**src/rtl/tpu_seq_ctrl_pkg.sv**
```systemverilog
// Shared definitions for the NaiveTPU matrix-path sequencer.
// Optional watchdog is enabled by defining CTRL_TIMEOUT_EN.
package tpu_seq_ctrl_pkg;

  localparam int TILE_K_DEF    = 16;
  localparam int TILE_LOG2_DEF = 4;
  localparam int TO_W_DEF      = 20;

  // One-hot sequencer states
  typedef enum logic [9:0] {
    S_IDLE   = 10'b00_0000_0001,
    S_LATCH  = 10'b00_0000_0010,
    S_RSH    = 10'b00_0000_0100,
    S_RSH_W  = 10'b00_0000_1000,
    S_COMP   = 10'b00_0001_0000,
    S_COMP_W = 10'b00_0010_0000,
    S_WB     = 10'b00_0100_0000,
    S_WB_W   = 10'b00_1000_0000,
    S_NEXT   = 10'b01_0000_0000,
    S_FIN    = 10'b10_0000_0000
  } state_e;

  // Error causes, reserved for a future status register
  typedef enum logic [1:0] {
    ERR_NONE    = 2'd0,
    ERR_DIM     = 2'd1,
    ERR_TIMEOUT = 2'd2
  } err_cause_e;

  // Number of K-tiles; k is non-zero here, so k-1 cannot wrap and
  // K=65535 yields 4096 without overflowing 16 bits.
  function automatic logic [15:0] tile_count(input logic [15:0] k, input int log2);
    return ((k - 16'd1) >> log2) + 16'd1;
  endfunction

endpackage

```
**src/rtl/tpu_wait_done.sv**
```systemverilog
// Handshake waiter shared by all *_W states: guard cycle, per-input
// "seen" latches and (with CTRL_TIMEOUT_EN) a watchdog counter.
module tpu_wait_done #(
  parameter int TO_W = 20
) (
  input  logic clk,
  input  logic rst_n,
  input  logic arm,      // cycle before a wait state: reset tracking
  input  logic wait_en,  // currently in a wait state
  input  logic fin_a,
  input  logic fin_b,
  output logic ok,       // both finishes observed after the guard
  output logic timeout
);

  if (TO_W < 2) begin : g_bad_to
    $error("TO_W must be at least 2");
  end

  logic guard_q, guard_d;
  logic seen_a_q, seen_a_d;
  logic seen_b_q, seen_b_d;
  logic live;

  // Guard masks the first wait cycle, where a stale finish may still be high
  always_comb begin
    live     = wait_en & ~guard_q;
    guard_d  = arm ? 1'b1 : (wait_en ? 1'b0 : guard_q);
    seen_a_d = arm ? 1'b0 : (seen_a_q | (live & fin_a));
    seen_b_d = arm ? 1'b0 : (seen_b_q | (live & fin_b));
    ok       = live & (seen_a_q | fin_a) & (seen_b_q | fin_b);
  end

  // Guard and seen state
  always_ff @(posedge clk or negedge rst_n) begin
    if (!rst_n) begin
      guard_q  <= 1'b0;
      seen_a_q <= 1'b0;
      seen_b_q <= 1'b0;
    end else begin
      guard_q  <= guard_d;
      seen_a_q <= seen_a_d;
      seen_b_q <= seen_b_d;
    end
  end

`ifdef CTRL_TIMEOUT_EN
  logic [TO_W-1:0] cnt_q, cnt_d;

  // Watchdog counts cycles spent in the current wait, saturating at all-ones
  always_comb begin
    cnt_d   = cnt_q;
    if (arm)
      cnt_d = '0;
    else if (wait_en && !(&cnt_q))
      cnt_d = cnt_q + TO_W'(1);
    timeout = wait_en & (&cnt_q);
  end

  // Watchdog register
  always_ff @(posedge clk or negedge rst_n) begin
    if (!rst_n) cnt_q <= '0;
    else        cnt_q <= cnt_d;
  end
`else
  assign timeout = 1'b0;
`endif

endmodule

```
**src/rtl/tpu_seq_ctrl.sv**
```systemverilog
// NaiveTPU matrix-path sequencer: latch dims, reshape once, then
// compute + writeback per K-tile, sticky done/err for the PS.
// Optional watchdog on every wait state: CTRL_TIMEOUT_EN.
module tpu_seq_ctrl
  import tpu_seq_ctrl_pkg::*;
#(
  parameter int TILE_K    = TILE_K_DEF,
  parameter int TILE_LOG2 = TILE_LOG2_DEF,
  parameter int TO_W      = TO_W_DEF
) (
  input  logic        clk,
  input  logic        rst_n,
  input  logic        start,
  input  logic [15:0] M,
  input  logic [15:0] N,
  input  logic [15:0] K,
  output logic        busy,
  output logic        done,
  output logic        err,
  output logic [15:0] cfg_M,
  output logic [15:0] cfg_N,
  output logic [15:0] cfg_K,
  output logic        reshape_start,
  input  logic        fm_finish,
  input  logic        w_finish,
  output logic        comp_start,
  output logic [15:0] tile_idx,
  input  logic        comp_finish,
  output logic        wb_start,
  input  logic        wb_finish
);

  if (TILE_K != (1 << TILE_LOG2)) begin : g_bad_tile
    $error("TILE_K must equal 2**TILE_LOG2");
  end

  state_e      state_q, state_d;
  logic [15:0] cfg_m_q, cfg_m_d, cfg_n_q, cfg_n_d, cfg_k_q, cfg_k_d;
  logic [15:0] tiles_q, tiles_d, tile_idx_q, tile_idx_d;
  logic        busy_q, busy_d, done_q, done_d, err_q, err_d;
  logic        rsh_q, rsh_d, comp_q, comp_d, wb_q, wb_d;
  logic        arm, wait_en, fin_a, fin_b, wt_ok, wt_to;

  // Route the finish inputs of the active handshake to the shared waiter
  always_comb begin
    arm     = (state_q == S_RSH) || (state_q == S_COMP) || (state_q == S_WB);
    wait_en = (state_q == S_RSH_W) || (state_q == S_COMP_W) || (state_q == S_WB_W);
    fin_a   = 1'b0;
    fin_b   = 1'b0;
    case (state_q)
      S_RSH_W:  begin fin_a = fm_finish;   fin_b = w_finish;    end
      S_COMP_W: begin fin_a = comp_finish; fin_b = comp_finish; end
      S_WB_W:   begin fin_a = wb_finish;   fin_b = wb_finish;   end
      default:  ;
    endcase
  end

  tpu_wait_done #(.TO_W(TO_W)) u_wait (
    .clk     (clk),
    .rst_n   (rst_n),
    .arm     (arm),
    .wait_en (wait_en),
    .fin_a   (fin_a),
    .fin_b   (fin_b),
    .ok      (wt_ok),
    .timeout (wt_to)
  );

  // Next-state, datapath and registered-output decode
  always_comb begin
    state_d    = state_q;
    cfg_m_d    = cfg_m_q;
    cfg_n_d    = cfg_n_q;
    cfg_k_d    = cfg_k_q;
    tiles_d    = tiles_q;
    tile_idx_d = tile_idx_q;
    done_d     = done_q;
    err_d      = err_q;
    case (state_q)
      S_IDLE: if (start) begin
        cfg_m_d = M;
        cfg_n_d = N;
        cfg_k_d = K;
        done_d  = 1'b0;
        err_d   = 1'b0;
        state_d = S_LATCH;
      end
      S_LATCH: if (cfg_m_q == 16'd0 || cfg_n_q == 16'd0 || cfg_k_q == 16'd0) begin
        err_d   = 1'b1;
        state_d = S_FIN;
      end else begin
        tiles_d    = tile_count(cfg_k_q, TILE_LOG2);
        tile_idx_d = 16'd0;
        state_d    = S_RSH;
      end
      S_RSH:  state_d = S_RSH_W;
      S_COMP: state_d = S_COMP_W;
      S_WB:   state_d = S_WB_W;
      S_RSH_W, S_COMP_W, S_WB_W: begin
        if (wt_ok) begin
          state_d = (state_q == S_RSH_W)  ? S_COMP :
                    (state_q == S_COMP_W) ? S_WB   : S_NEXT;
        end else if (wt_to) begin
          err_d   = 1'b1;
          state_d = S_FIN;
        end
      end
      S_NEXT: if (tile_idx_q == tiles_q - 16'd1) begin
        state_d = S_FIN;
      end else begin
        tile_idx_d = tile_idx_q + 16'd1;
        state_d    = S_COMP;
      end
      S_FIN: begin
        done_d  = 1'b1;
        state_d = S_IDLE;
      end
      default: state_d = S_IDLE;
    endcase
    // Pulses coincide with their launch state; busy lags state by one edge
    busy_d = (state_q != S_IDLE) && (state_q != S_FIN);
    rsh_d  = (state_d == S_RSH);
    comp_d = (state_d == S_COMP);
    wb_d   = (state_d == S_WB);
  end

  // State and output registers
  always_ff @(posedge clk or negedge rst_n) begin
    if (!rst_n) begin
      state_q    <= S_IDLE;
      cfg_m_q    <= '0;
      cfg_n_q    <= '0;
      cfg_k_q    <= '0;
      tiles_q    <= '0;
      tile_idx_q <= '0;
      busy_q     <= 1'b0;
      done_q     <= 1'b0;
      err_q      <= 1'b0;
      rsh_q      <= 1'b0;
      comp_q     <= 1'b0;
      wb_q       <= 1'b0;
    end else begin
      state_q    <= state_d;
      cfg_m_q    <= cfg_m_d;
      cfg_n_q    <= cfg_n_d;
      cfg_k_q    <= cfg_k_d;
      tiles_q    <= tiles_d;
      tile_idx_q <= tile_idx_d;
      busy_q     <= busy_d;
      done_q     <= done_d;
      err_q      <= err_d;
      rsh_q      <= rsh_d;
      comp_q     <= comp_d;
      wb_q       <= wb_d;
    end
  end

  assign busy          = busy_q;
  assign done          = done_q;
  assign err           = err_q;
  assign cfg_M         = cfg_m_q;
  assign cfg_N         = cfg_n_q;
  assign cfg_K         = cfg_k_q;
  assign reshape_start = rsh_q;
  assign comp_start    = comp_q;
  assign wb_start      = wb_q;
  assign tile_idx      = tile_idx_q;

endmodule
```
**config.mk**
```make
export PLATFORM = ihp-sg13g2
export DESIGN_NAME = tpu_seq_ctrl
export DESIGN_NICKNAME = d
export VERILOG_FILES = /design/src/rtl/tpu_seq_ctrl_pkg.sv /design/src/rtl/tpu_wait_done.sv /design/src/rtl/tpu_seq_ctrl.sv
export SDC_FILE = /design/constraint.sdc
export NUM_CORES = 1
export LEC_CHECK = 0
export BUFFER_PORTS_ARGS = -buffer_cell sg13g2_buf_2
export CAP_MARGIN = 20
export CORE_MARGIN = 22
export CORE_UTILIZATION = 59
export CTS_BUF_LIST = sg13g2_buf_8 sg13g2_buf_16
export DETAILED_ROUTE_END_ITERATION = 16
export PLACE_DENSITY_LB_ADDON = 0.08
export SKIP_CTS_REPAIR_TIMING = 1
export SYNTH_ARGS = -nofsm -noshare
export SYNTH_HDL_FRONTEND = slang
export SYNTH_HIERARCHICAL = 1
export SYNTH_SLANG_ARGS = --single-unit
```
**constraint.sdc**
```tcl
create_clock -name clk -period 2.55 [get_ports clk]
set_input_delay 0.255 -clock clk [delete_from_list [all_inputs] [get_ports clk]]
set_output_delay 0.255 -clock clk [all_outputs]
set_load 0.05 [all_outputs]
```
======== Word level (Yosys, flattened, before mapping) ========
Index checks and enable logic that the tools add are counted.
operators by class
  bitwise operators ....................... 11
  add/sub/neg operators ................... 4
  muxes and demuxes ....................... 20
  reductions and logical operators ........ 20
  eq/ne operators ......................... 20
operator list
  operator                                                                  count
  10-bit one-hot mux with 7 select lines                                    1
  16-bit logical NOT                                                        3
  10-bit 2-to-1 mux                                                         4
  16-bit 2-to-1 mux                                                         2
  16-bit one-hot mux with 2 select lines                                    1
  16-bit by 1-bit subtractor with 16-bit output, second input constant      2
  10-bit by 3-bit equality test with 1-bit output, second input constant    2
  10-bit by 5-bit equality test with 1-bit output, second input constant    2
  10-bit by 7-bit equality test with 1-bit output, second input constant    2
  9-bit 2-to-1 mux                                                          2
  16-bit by 1-bit adder with 16-bit output, second input constant           1
  16-bit equality test                                                      1
  12-bit by 1-bit adder with 13-bit output, second input constant           1
  10-bit by 1-bit equality test with 1-bit output, second input constant    1
  10-bit equality test, second input constant                               1
  10-bit by 2-bit equality test with 1-bit output, second input constant    1
  10-bit by 4-bit equality test with 1-bit output, second input constant    1
  10-bit by 6-bit equality test with 1-bit output, second input constant    1
  10-bit by 8-bit equality test with 1-bit output, second input constant    1
  10-bit by 9-bit equality test with 1-bit output, second input constant    1
  10-bit by 1-bit inequality test with 1-bit output, second input constant  1
  10-bit inequality test, second input constant                             1
  2-bit inequality test, second input constant                              4
  2-bit nonzero test                                                        4
  other kinds (11)                                                          34
word-level totals
  input port bits ......................... 55
  word-level logic and storage cells ...... 90
  bits in registers ....................... 99

======== Longest topological paths before layout ========
Gate-level depths: netlist of run 1.
  word-level depth ........................ 9
  depth in mapped cells ................... 12
  gate-level depth less buffers ........... 10

======== Cells and area by module ========
Netlist of run 1, hierarchy kept.
by module, submodules not included
  module         area an instance (µm²)  instances  cells an instance  sequential area each (µm²)
  tpu_seq_ctrl   8872.2                  1          498                4409.0
  tpu_wait_done  270.3                   1          16                 147.0

======== Least setup slack after synthesis of run 1 ========
Ideal clock, no wire load.
  path type ............................... register to register
  start ................................... register tile_idx_q[11], in the netlist tile_idx[11]
  end ..................................... register tile_idx_q[6], in the netlist tile_idx[6]
  required time ........................... 2428 ps
  data arrival time ....................... 1619 ps
  period minus slack after synthesis ...... 1740 ps
  cell stages (with the launch flop) ...... 12
  path slack .............................. 810 ps
  path through ............................ dfrbpq_1 -> buf_2 -> xor2_1 -> and3_1 -> mux4_1 -> a22oi_1 -> buf_2 -> nor4_1 -> buf_4 -> buf_8 -> nand3_1 -> nand3_1
on the way
  cells in the longest elaborated chain, start to end .. 3
ends and longest elaborated chain
  element                          line                 text
  from (decl)                      tpu_seq_ctrl.sv:39   logic [15:0] tiles_q, tiles_d, tile_idx_q, tile_idx_d;
  from (signal assigned)           tpu_seq_ctrl.sv:148  tile_idx_q <= tile_idx_d;
  16-bit equality test             tpu_seq_ctrl.sv:108  S_NEXT: if (tile_idx_q == tiles_q - 16'd1) begin
  2-bit inequality test (no line)  -
  3-bit AND reduction (no line)    -
Every way passes these cells.
A chain may end at the register's enable or synchronous reset.

======== Final worst setup path of run 1 ========
  start ................................... register tiles_q[1]
  end ..................................... register tile_idx_q[4], in the netlist tile_idx[4]
on the way
  cells in the longest elaborated chain, start to end .. 4
ends and longest elaborated chain
  element                                        line                 text
  from (decl)                                    tpu_seq_ctrl.sv:39
  from (signal assigned)                         tpu_seq_ctrl.sv:147  tiles_q <= tiles_d;
  16-bit by 1-bit subtractor with 16-bit output  tpu_seq_ctrl.sv:108
  16-bit equality test                           tpu_seq_ctrl.sv:108
  2-bit inequality test (no line)                -
  3-bit AND reduction (no line)                  -
Every way passes these cells.

==> results_dict.tcl, run 1 <==
set metrics [dict create \
    outcome "complete, but fails checks" \
    violations "max-fanout violations" \
    vias 4080 \
    setup_violations 0 \
    post-route-worst-setup-slack_ns 0.3768 \
    first_pass_iters 4 \
    critPathKind "reg2reg" \
    syn_area_per_cell_um2 17.79 \
    cp-start-kind "register" \
    yosysSeqAreaShare_pct 49.83 \
    crit_path_top_delay_cell "nor4_1" \
    clk_pin_slew_ns 0.03 \
    die_y_um 168.5 \
    yosys.area.top_type "dfrbpq_1" \
    end_kind "register" \
    hold_class "in2reg" \
    fp.dieArea_um2 28390 \
    reg2reg_from "tiles_q[1]" \
    cts_tree "built" \
    multi_input_area_um2 4017 \
    drc 0 \
    grt_first_pass_wirelength_um 28100 \
    maxCapViolCount 0 \
    final_common_cell "buf_2" \
    skew_ns 0.008822 \
    layout-drive-gt1-share_pct 23.85 \
    die_width_um 168.5 \
    power_density_nw_per_um2 582.3 \
    drv_slew 0 \
    clk_latency_ns 0.30 \
    rr_worst_depth 9 \
    tightest_slew_ns 0.5485 \
    dpl.hpwl_um 14540 \
    setup.worst_path.start "tiles_q[1]" \
    rsz0062_at_grt "no" \
    yosys_warnings 4 \
    synthTopCellsByArea "dfrbpq_1 50%, mux2_1 10%, o21ai_1 4.0%" \
    slew_headroom_pct 78.13 \
    cts_buffers 17 \
    ir_drop_v 0.004254 \
    nNetsFinal 708 \
    placementRows 32 \
    ys_ff_latch 93 \
    fin_crit_sh_pct 85.22 \
    fp.coreArea_um2 15040 \
    drt-initial-drc-count 228 \
    cts_root_buffer "buf_8" \
    fin_tns_setup_ns 0 \
    synthToLayoutAreaGrowth_pct 19.07 \
    worstPathArrival_ns 2.34 \
    max_stage_delay_ns 0.44 \
    final_cell_mix "127 x buf_2, 93 x dfrbpq_1, 52 x mux2_1, 46 x nand2_1, 40 x o21ai_1" \
    regArea_um2 4556 \
    place_ws_ns 0.3993 \
    final_hold_viol_count 0 \
    required_ns 2.72 \
    htree_num_levels 4 \
    grt.total_usage_pct 8.599 \
    synth_nets 569 \
    io_pins 125 \
    fmax_mhz 460.2 \
    crit_end "tile_idx[4]" \
    routabilityCongestion 0.5889 \
    diodes 0 \
    r2r_slack_ns 0.38 \
    fillers 672 \
    taps 0 \
    avgRoutedWirePerCell_um 27.35 \
    grt.overflow.total 0 \
    ant_nets 0 \
    grt_max_degree 17 \
    placement.io_buffers 124 \
    period_minus_slack_ns 2.173 \
    synth_top_area_share_pct 49.83 \
    power_leakage_nw 336.7 \
    antenna_found_initial 0 \
    cp_max_fo 8 \
    yosys_most_used_dff "dfrbpq_1" \
    initial_utilization_pct 60.80 \
    crit_path_cell_trace "or4_1, nor4_2, nand2_1, mux2_1, o21ai_1, nor4_1, buf_2, mux2_1, nand2_1" \
    clock-sinks 93 \
    synthCells 514 \
    viasPerCell 6.239 \
    rr_endpoint "tile_idx[4]" \
    clock_path_buffers 2 \
    grt_pass1_vias 4268 \
    yosysUniqueCellTypes 39 \
    wirelength_um 17880 \
    fanout_violations 1 \
    netlist_area_um2 9143 \
]
-- where the power goes --
part / total, mW / internal (mW) / switching, mW
Sequential: 3.00 / 2.68 / 0.323
Combinational: 1.96 / 0.778 / 1.18
Clock: 1.37 / 0.941 / 0.432
-- Yosys cell counts, types with 4 or more instances --
| cell type | count |
|---|---|
| nor2_1 | 24 |
| nand3_1 | 27 |
| inv_1 | 23 |
| nor4_2 | 4 |
| nand4_1 | 12 |
| xnor2_1 | 10 |
| mux2_1 | 52 |
| a21oi_1 | 17 |
| nand2_1 | 46 |
| or2_1 | 5 |
| o21ai_1 | 40 |
| and4_1 | 5 |
| nor2b_1 | 11 |
| and2_1 | 9 |
| buf_2 | 14 |
| nor3_1 | 18 |
| nor4_1 | 18 |
| buf_1 | 21 |
| or4_1 | 12 |
| xor2_1 | 9 |
| nand2b_1 | 7 |
| nand3b_1 | 7 |
| dfrbpq_1 | 93 |
| a22oi_1 | 5 |
-- registers in the layout, indices dropped and copies added, names as in the netlist --
| register | count |
|---|---|
| cfg_K | 16 |
| cfg_M | 16 |
| cfg_N | 16 |
| tile_idx | 16 |
| tiles_q | 13 |
| state_q | 9 |
| busy | 1 |
| done | 1 |
| err | 1 |
| reshape_start | 1 |
| u_wait/guard_q | 1 |
| u_wait/seen_a_q | 1 |
| u_wait/seen_b_q | 1 |
-- metal layers --
metal   global-route usage, %  vias up  wire length, um
Metal3                  13.95       80             8184
Metal4                0.09608        0              515
Metal2                  21.15     1832             9184
Metal1                      -     2168                -
Metal5                      0        -                0
-- per-stage QoR --
step	hold WS, ns	instances	power (mW)	util, %	instance area, um2
2_1_floorplan	0.2707	514	4.491	-	9143
3_3_place_gp	0.2846	634	4.945	67.30	10120
3_5_place_dp	0.2935	634	4.999	67.30	10120
4_1_cts	0.1292	654	6.374	72.39	10890
5_1_grt	0.1257	654	6.602	72.39	10890
6_report	0.1374	654	6.339	72.39	10890
-- area by class of cell --
type                    count  area share (%)
flip-flops and latches     93           41.85
multi-input cells         356           36.90
repair buffers            161           13.00
clock buffers              17           6.883
inverters                  23           1.150
clock inverters             3          0.1500
tie cells                   1         0.06667
-- worst min-delay path by stage --
stage,startpoint,endpoint,slack [ns],cells past startpoint
final,K[10],cfg_K[10],0.14,3
after global routing,K[8],cfg_K[8],0.13,2
after CTS,M[6],cfg_M[6],0.13,2
after detailed placement,u_wait/seen_a_q,u_wait/seen_a_q,0.29,2
after global placement,err,err,0.28,2
after floorplan,u_wait/seen_a_q,u_wait/seen_a_q,0.27,2
-- kinds of logic after synthesis --
group	count (synthesis)	share of synthesized area [%]
compound gates	67	6.984
other cells	1	0.07938
flops	93	49.83
mux	54	10.95
buf+inv	64	6.152
xor+xnor	19	3.017
simple gates	216	22.98
-- worst max-delay path, delay by kind of cell, from the launching register on --
kind | cells | cell delay [ns]
compound gates | 1 | 0.06
simple gates | 5 | 1.18
mux | 2 | 0.34
flops | 1 | 0.23
buf+inv | 1 | 0.25
(Power assumes the default switching activity.)
==> run 2: changes to the inputs <==
- CTS_BUF_LIST: sg13g2_buf_8 sg13g2_buf_16 -> sg13g2_buf_16
==> run 2 against run 1 <==
  * Sequential share of layout area fell by 0.084 points
  * Via count rose by 0.61%
  * Critical path type unchanged
  * Count of clock-buffer cells in the layout did not move
  * Die area did not move
  * Clock skew fell by 0.0011 ns
  * The flow still finishes with violations (max-fanout violations)
  * First-iteration DRC count fell by 7.5%
  * Largest power group unchanged
  * Global-route usage barely moved
==> results_dict.tcl, run 2 (same netlist as run 1, synthesis figures left out) <==
set metrics [dict create \
    outcome "complete, but fails checks" \
    violations "max-fanout violations" \
    grt.total_usage_pct 8.589 \
    die_width_um 168.5 \
    combPwrFrac_pct 30.8 \
    final_cell_mix "127 x buf_2, 93 x dfrbpq_1, 52 x mux2_1, 46 x nand2_1, 40 x o21ai_1" \
    critPathKind "reg2reg" \
    grt.overflow.total 0 \
    fin_crit_sh_pct 84.91 \
    cp_max_fo 8 \
    layout-drive-gt1-share_pct 23.85 \
    antenna_found_initial 0 \
    fp.dieArea_um2 28390 \
    clock-sinks 93 \
    routabilityCongestion 0.5889 \
    initial_utilization_pct 60.80 \
    swShare_pct 30.49 \
    grt_max_degree 17 \
    reg2reg_from "tiles_q[1]" \
    final_hold_viol_count 0 \
    placementRows 32 \
    drc 0 \
    fin_tns_setup_ns 0 \
    avgRoutedWirePerCell_um 27.30 \
    rr_worst_depth 9 \
    placement.io_buffers 124 \
    final_cells 654 \
    cts_buffers 17 \
    nNetsFinal 708 \
    wirelength_um 17860 \
    clock_path_buffers 2 \
    grt_pass1_vias 4268 \
    setup_violations 0 \
    dpl.hpwl_um 14540 \
    grt_first_pass_wirelength_um 28090 \
    worstPathArrival_ns 2.26 \
    fillers 667 \
    vias 4105 \
    diodes 0 \
    final_common_cell "buf_2" \
    synthToLayoutAreaGrowth_pct 19.31 \
    hold_class "in2reg" \
    switchingPower_mw 1.941 \
    placed_cells 634 \
    p_int_mw 4.426 \
    setup.worst_path.start "tiles_q[1]" \
    seqPwrFrac_pct 47.2 \
    cp-start-kind "register" \
    ant_nets 0 \
    rr_endpoint "tile_idx[4]" \
    cts_root_buffer "buf_16" \
    maxCapViolCount 0 \
    period_minus_slack_ns 2.165 \
    rsz0062_at_grt "no" \
    slew_headroom_pct 78.32 \
    clk_latency_ns 0.21 \
    fmax_mhz 461.8 \
    crit_end "tile_idx[4]" \
    drv_slew 0 \
    r2r_slack_ns 0.38 \
    p_clk_share_pct 22.0 \
    die_y_um 168.5 \
    first_pass_iters 4 \
    viasPerCell 6.277 \
    skew_ns 0.007754 \
    fanout_violations 1 \
    power_density_nw_per_um2 583.7 \
    end_kind "register" \
    io_pins 125 \
    clk_pin_slew_ns 0.02 \
    fp.coreArea_um2 15040 \
    ir_drop_v 0.004252 \
    cts_tree "built" \
    power_leakage_nw 336.6 \
    required_ns 2.64 \
    taps 0 \
    hold_start "K[10]" \
    htree_num_levels 4 \
    tightest_slew_ns 0.5437 \
    drt-initial-drc-count 211 \
]
-- run 2: cell types whose count changed in the layout (fill, tap and decap cells not counted) --
| cell | change |
|---|---|
| buf_16 | +1 |
| buf_8 | -1 |
-- run 2: cell type report --
cell class | instances | area, um2 | area share (%)
Tie cell | 1 | 7.258 | 0.06653
Multi-Input combinational cell | 356 | 4017 | 36.83
Timing Repair Buffer | 161 | 1415 | 12.97
Clock inverter | 3 | 16.33 | 0.1497
Inverter | 23 | 125.2 | 1.148
Sequential cell | 93 | 4556 | 41.77
Clock buffer | 17 | 771.1 | 7.069
-- run 2: layer usage --
layer,track usage [%],routed length (um)
Metal5,0,44
Metal4,0.09608,359
Metal3,13.92,8181
Metal2,21.15,9271
-- run 2: critical path, stage by stage (launching register included) --
cell and delay (ns):
dfrbpq_1 0.22, or4_1 0.31, nor4_2 0.27, nand2_1 0.14
mux2_1 0.16, o21ai_1 0.06, nor4_1 0.43, buf_2 0.25
mux2_1 0.18, nand2_1 0.03
-- run 2: per-stage QoR --
step                      total power, mW  util [%]  setup WS, ns  hold slack, ns  cell area [um2]
after floorplan                     4.491         -        0.8095          0.2707             9143
after global placement              4.945     67.30        0.5166          0.2846            10120
after detailed placement            4.999     67.30        0.3993          0.2935            10120
after CTS                           6.398     72.54        0.4042          0.2079            10910
after global routing                6.624     72.54        0.2428          0.2050            10910
final                               6.367     72.54        0.3847          0.2199            10910
-- run 2: power by group through the flow --
stage	Combinational, mW	Sequential (mW)	Clock, mW
6_report	1.96	3.01	1.40
2_1_floorplan	0.940	3.55	0
5_1_grt	2.09	3.07	1.46
3_3_place_gp	1.95	2.99	0
4_1_cts	1.98	3.01	1.41
3_5_place_dp	1.97	3.03	0
-- run 2: worst min-delay path by stage --
stage,to,slack (ns),cells past startpoint
floorplan,u_wait/seen_a_q,0.27,2
global placement,err,0.28,2
detailed placement,u_wait/seen_a_q,0.29,2
CTS,cfg_M[6],0.21,2
global route,cfg_K[8],0.21,2
finish,cfg_K[10],0.22,3
